$ cat src/rtl/rob_ctrl_pkg.sv
// Shared types and widths for the reorder-buffer controller.
// One entry holds the destination register, completion flag and the result.
package rob_ctrl_pkg;

    localparam int ROB_RESERVE_WIDTH  = 4;
    localparam int ROB_RETIRE_WIDTH   = 2;
    localparam int ROB_COMPLETE_PORTS = 2;
    localparam int ROB_REG_W          = 5;
    localparam int ROB_DATA_W         = 32;

    typedef struct packed {
        logic [ROB_REG_W-1:0]  dest_reg;
        logic                  dest_reg_valid;
        logic                  done;
        logic [ROB_DATA_W-1:0] result;
    } rob_entry_t;

endpackage

$ cat src/rtl/rob_ctrl_if.sv
// Decode, writeback and retire signals of the ROB controller.
// The slave modport is the ROB; the master modport is its surroundings.
interface rob_ctrl_if
    import rob_ctrl_pkg::*;
#(
    parameter int ROB_DEPTHLOG2 = 4
) ();

    logic                                              flush;
    logic                                              reserve;
    logic [1:0]                                        reserve_count;
    logic [ROB_RESERVE_WIDTH-1:0][ROB_REG_W-1:0]       dest_reg;
    logic [ROB_RESERVE_WIDTH-1:0]                      dest_reg_valid;
    logic [ROB_RESERVE_WIDTH-1:0][ROB_DEPTHLOG2-1:0]   reserved_slots;
    logic                                              rob_full;
    logic [ROB_COMPLETE_PORTS-1:0]                     complete_valid;
    logic [ROB_COMPLETE_PORTS-1:0][ROB_DEPTHLOG2-1:0]  complete_slot;
    logic [ROB_COMPLETE_PORTS-1:0][ROB_DATA_W-1:0]     complete_result;
    logic [ROB_RETIRE_WIDTH-1:0]                       retire_valid;
    logic [ROB_RETIRE_WIDTH-1:0][ROB_REG_W-1:0]        retire_dest_reg;
    logic [ROB_RETIRE_WIDTH-1:0]                       retire_dest_valid;
    logic [ROB_RETIRE_WIDTH-1:0][ROB_DATA_W-1:0]       retire_result;

    modport master (
        output flush, reserve, reserve_count, dest_reg, dest_reg_valid,
        output complete_valid, complete_slot, complete_result,
        input  reserved_slots, rob_full,
        input  retire_valid, retire_dest_reg, retire_dest_valid, retire_result
    );

    modport slave (
        input  flush, reserve, reserve_count, dest_reg, dest_reg_valid,
        input  complete_valid, complete_slot, complete_result,
        output reserved_slots, rob_full,
        output retire_valid, retire_dest_reg, retire_dest_valid, retire_result
    );

endinterface

$ cat src/rtl/rob_ctrl.sv
// Reorder buffer: reserves up to 4 slots per cycle, takes 2 out-of-order completions,
// retires up to 2 in order; retire outputs are combinational from registered state.
module rob_ctrl
    import rob_ctrl_pkg::*;
#(
    parameter int ROB_DEPTHLOG2 = 4
) (
    input  logic      clock_i,
    input  logic      reset_i,
    rob_ctrl_if.slave rob_if
);

    localparam int DEPTH = 2 ** ROB_DEPTHLOG2;
    typedef logic [ROB_DEPTHLOG2-1:0] idx_t;
    typedef logic [ROB_DEPTHLOG2:0]   cnt_t;
    localparam cnt_t FULL_THRESH = cnt_t'(DEPTH - ROB_RESERVE_WIDTH);

    idx_t             head_q, head_d;
    idx_t             tail_q, tail_d;
    cnt_t             count_q, count_d;
    logic [DEPTH-1:0] valid_q, valid_d;
    rob_entry_t       entry_q [DEPTH];
    rob_entry_t       entry_d [DEPTH];

    idx_t head1;
    logic ret0, ret1, rob_full, do_reserve;
    cnt_t n_reserved, n_retired;

    always_comb begin
        rob_full = count_q > FULL_THRESH;
        head1    = head_q + idx_t'(1);
        ret0     = valid_q[head_q] && entry_q[head_q].done;
        ret1     = ret0 && valid_q[head1] && entry_q[head1].done;

        rob_if.rob_full = rob_full;
        for (int i = 0; i < ROB_RESERVE_WIDTH; i++) begin
            rob_if.reserved_slots[i] = tail_q + idx_t'(i);
        end
        rob_if.retire_valid         = {ret1, ret0};
        rob_if.retire_dest_reg[0]   = ret0 ? entry_q[head_q].dest_reg       : '0;
        rob_if.retire_dest_valid[0] = ret0 ? entry_q[head_q].dest_reg_valid : 1'b0;
        rob_if.retire_result[0]     = ret0 ? entry_q[head_q].result         : '0;
        rob_if.retire_dest_reg[1]   = ret1 ? entry_q[head1].dest_reg        : '0;
        rob_if.retire_dest_valid[1] = ret1 ? entry_q[head1].dest_reg_valid  : 1'b0;
        rob_if.retire_result[1]     = ret1 ? entry_q[head1].result          : '0;
    end

    always_comb begin
        valid_d    = valid_q;
        entry_d    = entry_q;
        head_d     = head_q;
        tail_d     = tail_q;
        do_reserve = rob_if.reserve && !rob_full;
        n_reserved = do_reserve ? cnt_t'(rob_if.reserve_count) + cnt_t'(1) : '0;
        n_retired  = cnt_t'(ret0) + cnt_t'(ret1);

        if (do_reserve) begin
            for (int i = 0; i < ROB_RESERVE_WIDTH; i++) begin
                if (2'(i) <= rob_if.reserve_count) begin
                    valid_d[tail_q + idx_t'(i)] = 1'b1;
                    entry_d[tail_q + idx_t'(i)] = '{dest_reg:       rob_if.dest_reg[i],
                                                    dest_reg_valid: rob_if.dest_reg_valid[i],
                                                    done:           1'b0,
                                                    result:         '0};
                end
            end
            tail_d = tail_q + idx_t'(n_reserved);
        end

        // Validity is taken from registered state, so a slot reserved this cycle
        // cannot complete yet. Port 1 is applied first so port 0 wins a shared slot.
        for (int p = ROB_COMPLETE_PORTS - 1; p >= 0; p--) begin
            if (rob_if.complete_valid[p] && valid_q[rob_if.complete_slot[p]]) begin
                entry_d[rob_if.complete_slot[p]].done   = 1'b1;
                entry_d[rob_if.complete_slot[p]].result = rob_if.complete_result[p];
            end
        end

        if (ret0) begin
            valid_d[head_q]      = 1'b0;
            entry_d[head_q].done = 1'b0;
        end
        if (ret1) begin
            valid_d[head1]      = 1'b0;
            entry_d[head1].done = 1'b0;
        end
        head_d  = head_q + idx_t'(n_retired);
        count_d = count_q + n_reserved - n_retired;

        if (rob_if.flush) begin
            valid_d = '0;
            for (int i = 0; i < DEPTH; i++) begin
                entry_d[i].done = 1'b0;
            end
            head_d  = '0;
            tail_d  = '0;
            count_d = '0;
        end
    end

    always_ff @(posedge clock_i) begin
        if (reset_i) begin
            head_q  <= '0;
            tail_q  <= '0;
            count_q <= '0;
            valid_q <= '0;
            entry_q <= '{default: '0};
        end else begin
            head_q  <= head_d;
            tail_q  <= tail_d;
            count_q <= count_d;
            valid_q <= valid_d;
            entry_q <= entry_d;
        end
    end

    a_no_reserve_when_full: assert property (
        @(posedge clock_i) disable iff (reset_i) !(rob_if.reserve && rob_full)
    );

endmodule

$ cat src/flat_wrapper.sv
// flat-port wrapper written by rule: the top's interface ports become plain ports
module rob_ctrl_flat import rob_ctrl_pkg::*;
#(
    parameter int ROB_DEPTHLOG2 = 4
)
  (clock_i, reset_i, rob_if_flush, rob_if_reserve, rob_if_reserve_count, rob_if_dest_reg, rob_if_dest_reg_valid, rob_if_complete_valid, rob_if_complete_slot, rob_if_complete_result, rob_if_reserved_slots, rob_if_rob_full, rob_if_retire_valid, rob_if_retire_dest_reg, rob_if_retire_dest_valid, rob_if_retire_result);
  rob_ctrl_if #(.ROB_DEPTHLOG2(ROB_DEPTHLOG2)) rob_if_i ();
  input  logic clock_i;
  input  logic reset_i;
  input wire logic [$bits(rob_if_i.flush)-1:0] rob_if_flush;
  input wire logic [$bits(rob_if_i.reserve)-1:0] rob_if_reserve;
  input wire logic [$bits(rob_if_i.reserve_count)-1:0] rob_if_reserve_count;
  input wire logic [$bits(rob_if_i.dest_reg)-1:0] rob_if_dest_reg;
  input wire logic [$bits(rob_if_i.dest_reg_valid)-1:0] rob_if_dest_reg_valid;
  input wire logic [$bits(rob_if_i.complete_valid)-1:0] rob_if_complete_valid;
  input wire logic [$bits(rob_if_i.complete_slot)-1:0] rob_if_complete_slot;
  input wire logic [$bits(rob_if_i.complete_result)-1:0] rob_if_complete_result;
  output wire logic [$bits(rob_if_i.reserved_slots)-1:0] rob_if_reserved_slots;
  output wire logic [$bits(rob_if_i.rob_full)-1:0] rob_if_rob_full;
  output wire logic [$bits(rob_if_i.retire_valid)-1:0] rob_if_retire_valid;
  output wire logic [$bits(rob_if_i.retire_dest_reg)-1:0] rob_if_retire_dest_reg;
  output wire logic [$bits(rob_if_i.retire_dest_valid)-1:0] rob_if_retire_dest_valid;
  output wire logic [$bits(rob_if_i.retire_result)-1:0] rob_if_retire_result;
  assign rob_if_i.flush = rob_if_flush;
  assign rob_if_i.reserve = rob_if_reserve;
  assign rob_if_i.reserve_count = rob_if_reserve_count;
  assign rob_if_i.dest_reg = rob_if_dest_reg;
  assign rob_if_i.dest_reg_valid = rob_if_dest_reg_valid;
  assign rob_if_i.complete_valid = rob_if_complete_valid;
  assign rob_if_i.complete_slot = rob_if_complete_slot;
  assign rob_if_i.complete_result = rob_if_complete_result;
  assign rob_if_reserved_slots = rob_if_i.reserved_slots;
  assign rob_if_rob_full = rob_if_i.rob_full;
  assign rob_if_retire_valid = rob_if_i.retire_valid;
  assign rob_if_retire_dest_reg = rob_if_i.retire_dest_reg;
  assign rob_if_retire_dest_valid = rob_if_i.retire_dest_valid;
  assign rob_if_retire_result = rob_if_i.retire_result;
  rob_ctrl #(.ROB_DEPTHLOG2(ROB_DEPTHLOG2)) u_core (.clock_i(clock_i), .reset_i(reset_i), .rob_if(rob_if_i));
endmodule
$ cat config.mk
export PLATFORM = ihp-sg13g2
export DESIGN_NAME = rob_ctrl_flat
export DESIGN_NICKNAME = d
export VERILOG_FILES = /design/src/rtl/rob_ctrl_pkg.sv /design/src/rtl/rob_ctrl_if.sv /design/src/rtl/rob_ctrl.sv /design/src/flat_wrapper.sv
export SDC_FILE = /design/constraint.sdc
export NUM_CORES = 2
export LEC_CHECK = 0
export ABC_AREA = 1
export BUFFER_PORTS_ARGS = -buffer_cell sg13g2_buf_2
export CAP_MARGIN = 20
export CORE_MARGIN = 30
export CORE_UTILIZATION = 27
export CTS_BUF_LIST = sg13g2_buf_16
export CTS_CLUSTER_DIAMETER = 50
export DETAILED_ROUTE_END_ITERATION = 8
export HOLD_SLACK_MARGIN = 0.03
export PLACE_DENSITY = 0.43
export RECOVER_POWER = 25
export SLEW_MARGIN = 10
export SYNTH_ARGS = -nofsm -noshare
export SYNTH_HDL_FRONTEND = slang
export SYNTH_SLANG_ARGS = --single-unit
$ cat constraint.sdc
create_clock -name clock_i -period 3 [get_ports clock_i]
set_clock_uncertainty 0.1 [all_clocks]
set_input_delay 0.6 -clock clock_i [delete_from_list [all_inputs] [get_ports clock_i]]
set_output_delay 0.6 -clock clock_i [all_outputs]
set_load 0.01 [all_outputs]
-- Yosys cells after proc, flatten, opt, wreduce, memory -nomap -nowiden
Cells that the tools add are included.
- muxes and demuxes: 81
- reduce and logical (&&, ||, !) cells: 22
- bitwise gates (word level): 16
- $lt $le $gt $ge: 34
- add/subtract/negate cells: 10
- operators by type and width (operator ; count):
    $bwmux 624 ; 10
    $mux 624 ; 10
    $demux 39 s4 ; 10
    $bmux 39 s4 ; 2
    $mux 39 ; 8
    $mux 33 ; 4
    $mux 16 ; 8
    $mux 32 ; 4
    $or 16x16->16 ; 4
    $ge 5x5->1 const B ; 8
    $lt 4x5->1 const B ; 8
    $lt 5x1->1 const B ; 8
    $not 4->5 ; 8
    $and 16x16->16 ; 2
    $not 16->16 ; 2
    $demux 1 s4 ; 6
    $ge 4x1->1 const B ; 6
    $logic_and 1x1->1 ; 20
    $bmux 1 s4 ; 4
    $mux 5 ; 3
    $mux 1 ; 12
    $add 4x1->4 const B ; 2
    $add 4x2->4 const B ; 2
    $add 4x4->4 ; 2
    other kinds (9) ; 10
- input bits: 104
- output and inout bits: 95
- word-level logic and storage cells: 231
- bits in registers: 653

-- Logic depth before layout (Yosys ltp)
- depth in word-level cells: 25
- mapped depth: 25
- gate-level depth less buffers: 21

-- Worst setup path after synthesis
No wires, ideal clock.
- path type: in2reg
- start: in rob_if_reserve_count[0]
- end: reg u_core.entry_q[23] (netlist name)
- library setup time: 138 ps
- setup slack: 850 ps
- cell stages on the path: 17
- data arrival time: 1912 ps
- path buffers: 4
- required time: 2762 ps
- path through: nand2_1 > buf_1 > inv_1 > nor3_2 > xnor2_1 > and2_1 > a21oi_1 > nand2b_1 > nand2_1 > inv_1 > nor2_1 > buf_4 > inv_2 > buf_8 > buf_8 > nand3_1 > a221oi_1
- cells in the longest elaborated chain, start to end: 19
- elaborated cells on any way between the ends: 21
- classes of those cells: order compare: 3; mux: 18
- RTL lines (what ; line ; RTL):
    start: declaration ; flat_wrapper.sv:12 ; input wire logic [$bits(rob_if_i.reserve_count)-1:0] rob_if_reserve_count;
    $le 1x2->1 ; rob_ctrl.sv:59 ; if (2'(i) <= rob_if.reserve_count) begin
    $mux 624 ; rob_ctrl.sv:59 ;
    $mux 624 ; rob_ctrl.sv:57 ; if (do_reserve) begin
    $bwmux 624 ; rob_ctrl.sv:61 ; entry_d[tail_q + idx_t'(i)] = '{dest_reg: rob_if.dest_reg[i],
    $mux 624 ; rob_ctrl.sv:59 ;
    $mux 624 ; rob_ctrl.sv:57 ;
    $bwmux 624 ; rob_ctrl.sv:61 ;
    $mux 624 (*) ; rob_ctrl.sv:59 ;
    (+3 left out) ; - ;
    $mux 624 (*) ; rob_ctrl.sv:73 ; if (rob_if.complete_valid[p] && valid_q[rob_if.complete_slot[p]]) begin
    $bwmux 624 ; rob_ctrl.sv:74 ; entry_d[rob_if.complete_slot[p]].done = 1'b1;
    $bwmux 624 ; rob_ctrl.sv:75 ; entry_d[rob_if.complete_slot[p]].result = rob_if.complete_result[p];
    $mux 624 (*) ; rob_ctrl.sv:73 ;
    $bwmux 624 ; rob_ctrl.sv:81 ; entry_d[head_q].done = 1'b0;
    $mux 624 (*) ; rob_ctrl.sv:79 ; if (ret0) begin
    $bwmux 624 ; rob_ctrl.sv:85 ; entry_d[head1].done = 1'b0;
    $mux 624 (*) ; rob_ctrl.sv:83 ; if (ret1) begin
    end signal: assignment ; rob_ctrl.sv:113 ; entry_q <= entry_d;
    end: declaration ; rob_ctrl.sv:22 ; rob_entry_t entry_q [DEPTH];
Mark *: on every way between the ends. The rest lies on a longest branch, timed or not. The select of a mux whose other input is x is not followed.
A chain may end at the register's enable or synchronous reset.

-- Worst setup path after layout
- start: reg u_core.head_q[0]
- end: out rob_if_retire_result[39]
- cells in the longest elaborated chain, start to end: 8
- elaborated cells on any way between the ends: 17
- classes of those cells: add/sub: 1; mux: 11; bitwise: 2; reduce/logical: 3
- RTL lines (what ; line ; RTL):
    start: declaration ; rob_ctrl.sv:18 ; idx_t head_q, head_d;
    start signal: assignment ; rob_ctrl.sv:103 ; head_q <= '0;
    start signal: assignment ; rob_ctrl.sv:109 ; head_q <= head_d;
    parallel branches: the longest is 7 deep, another holds $add 4x1->4 ; - ;
    $mux 32 (*) ; rob_ctrl.sv:45 ; rob_if.retire_result[1] = ret1 ? entry_q[head1].result : '0;
    end: declaration ; flat_wrapper.sv:23 ; output wire logic [$bits(rob_if_i.retire_result)-1:0] rob_if_retire_result;
Mark *: on every way between the ends. The select of a mux whose other input is x is not followed.

==> metrics <==
outcome=complete, but fails checks; failing checks=max-fanout violations; RSZ-0062 raised after global routing=yes; P_leak=12240 nW; Peak supply drop=10.40 mV; pins over their fanout limit=1; fin util=34.86%; worst flop-to-flop path startpoint=u_core.tail_q[3]$_SDFFE_PP0P_; DRT Pass-1 Iters=5; CTS max path bufs=4; GR Util All Layers=11.73%; fill cell count=19010; DRC viols=0; #FFs+latches synth=653; fmax=0.3511 GHz; post-layout min period=2.848 ns; tap cells=0; hold_ws=0.2189 ns; global-route wire length before repair=455800 um; largest net degree at the start of global routing=17; gr ovfl total=0; power per cell area=285.2 nW/um^2; Hold Buf Count CTS=0; WL Metal3=164900 um; WL Metal4=20390 um; synthesized area=77990 um^2; Die H=597.5 um; Post-synth top flop=dfrbpq_1; worst-path maximum fanout=7; Synth Area per Inst=14.08 um^2; Seq/Total Area, Yosys=41.03%; Worst EP required=2.30 ns; crit path DAT=2.15 ns; initial antenna violation count=9; IO buf count=198; top post-synthesis cells by area=dfrbpq_1, a22oi_1, a221oi_1, a21oi_1, nand3_1; CTS tree=done; final setup vio count=0; I/O pin count=199; Die Wd=597.5 um; WL Metal2=147900 um; final WL=334600 um; CTS Root Cell=buf_16; relative slew slack=72.80%; CP startpoint=u_core.head_q[0]$_SDFF_PP0_; Synth-to-Final Area Change=28.87%; Syn Inst Count=5540; first-iteration detailed-routing DRC count=4457; Final Max Tran Viols=0; # nets final=7025; crit share post-route=94.94%; cell area after layout=100500 um^2; GP Congestion=0.5208; Reg clk slew, reported paths=0.02 ns; via count=50960; Synth area leader=dfrbpq_1; reg2reg end=u_core.entry_q[592]$_SDFF_PP0_; DR vias/cell=7.231; Worst Tran Pin Value=0.6820 ns; core area=288300 um^2; final total power=0.02867 W; MaxCap Viol Count=0; HPWL Detailed=262200 um; Hold WC Path Type=flip-flop to flip-flop; endpoints failing hold=0; later-pin clock latency in the skew report=0.43 ns; die footprint=357000 um^2; share of layout cells above drive strength 1=14.77%; critical path class=flip-flop to primary output; Setup crit end=rob_if_retire_result[39]; CTS HTree Levels=5; Core Rows=142; Post-DP Area=87430 um^2; Initial Util=27.05%; top cell type's share of synthesized area=41.03%; vias in the first global route=49450; clk sink count=653; Synth cell types=32; synth warn=1; per-cell routed wire length=47.48 um; CTS Buf Count=213; Critical Path Source Type=flip-flop; worst reg2reg setup slack=0.35 ns; post-route ant nets=0; path depth of the worst reg2reg path=11; endpoint class of the critical path=primary output
-- state kept, by name, summed over array words and instances, names as in the netlist --
| signal | flops |
|---|---|
| u_core.count_q | 5 |
| u_core.valid_q | 16 |
| u_core.head_q | 4 |
| u_core.entry_q | 624 |
| u_core.tail_q | 4 |
-- layout make-up --
class | instances | area, um^2 | area share, %
Antenna cell | 4 | 21.77 | 0.02166
Clock buffer | 225 | 10210 | 10.15
Clock inverter | 112 | 865.5 | 0.8611
Inverter | 213 | 1214 | 1.208
Multi-Input combinational cell | 3846 | 38480 | 38.28
Sequential cell | 653 | 31990 | 31.83
Tie cell | 653 | 4739 | 4.715
Timing Repair Buffer | 1341 | 12990 | 12.92
-- layer usage --
metal / vias to the layer above / global-route usage (%) / share of wire (%)
Metal1: 23610 / - / -
Metal2: 24760 / 25.26 / 44
Metal3: 2495 / 21.18 / 49
Metal4: 97 / 0.7736 / 6.1
Metal5: - / 0.06046 / 0.42
-- how the worst min path moves through the flow --
stage | start | slack (ns) | to | cells after the start
6_report | u_core.entry_q[540]$_SDFF_PP0_ | 0.22 | u_core.entry_q[540]$_SDFF_PP0_ | 2
5_1_grt | rob_if_complete_result[12] | 0.12 | u_core.entry_q[597]$_SDFF_PP0_ | 3
4_1_cts | rob_if_complete_result[12] | 0.13 | u_core.entry_q[597]$_SDFF_PP0_ | 3
3_5_place_dp | u_core.entry_q[540]$_SDFF_PP0_ | 0.21 | u_core.entry_q[540]$_SDFF_PP0_ | 2
3_3_place_gp | u_core.entry_q[32]$_SDFF_PP0_ | 0.21 | u_core.entry_q[32]$_SDFF_PP0_ | 2
2_1_floorplan | u_core.entry_q[32]$_SDFF_PP0_ | 0.18 | u_core.entry_q[32]$_SDFF_PP0_ | 2
-- cells in the final DEF (no fill, tap or decap), drive strengths merged, types with 296 or more instances in the layout --
cell / Yosys / final
a221oi: 537 / 537
nand2: 471 / 471
inv: 213 / 325
nand3: 686 / 686
nor2: 296 / 296
a22oi: 722 / 722
a21oi: 735 / 735
dfrbpq: 653 / 653
tiehi: 1 / 653
buf: 827 / 1566
-- cell families after synthesis --
kind of cell	count (synthesis)	share of synthesized area [%]
other	1	0.009309
AOI/OAI and AO/OA	2155	30.54
DFF	653	41.03
xor gates and xnor gates	13	0.2420
and+or+nand+nor	1678	18.00
buffers and inverters	1040	10.18
-- report_power, final --
part | switching [W] | total [W] | internal (W)
clock network | 0.00450 | 0.0156 | 0.0111
registers | 0.0000555 | 0.0120 | 0.0119
logic | 0.000855 | 0.00111 | 0.000252
-- metrics by stage --
step	worst slack [ns]	std cells	TNS, ns
2_1_floorplan	0.8498	6192	0
3_3_place_gp	-0.2084	6669	-4.674
3_5_place_dp	-0.1342	6669	-2.630
4_1_cts	-0.05492	7028	-0.1281
5_1_grt	-0.1047	7044	-3.043
6_report	0.1517	7047	0
-- Yosys cell counts, types with 13 or more instances --
cell type / n
a21oi_1: 734
a22oi_1: 722
nand3_1: 686
dfrbpq_1: 653
buf_1: 642
a221oi_1: 537
nand2_1: 462
nor2_1: 284
inv_1: 199
o21ai_1: 148
buf_2: 137
nor3_1: 120
nand4_1: 51
buf_4: 33
nor2b_1: 25
buf_8: 15
a21o_1: 13
-- critical path, cell delays in order, from the launching register on --
cell      delay (ns)
dfrbpq_2        0.22
buf_8           0.10
nor2_2          0.13
buf_8           0.13
buf_2           0.08
nand2_2         0.05
nand2_2         0.04
nor2_2          0.04
nor2_2          0.09
nand2_1         0.07
nand2_1         0.05
nor2b_2         0.06
nor2_2          0.07
nand2_2         0.07
buf_8           0.12
buf_16          0.09
a21oi_2         0.17
buf_2           0.14
-- repair_timing --
item	4_1_cts	5_1_grt
pin swaps	12	17
gates resized for setup	202	154
setup buffers	24	16
endpoints found under the setup margin	78	77
Note: power is estimated with default switching activity, not from simulation.
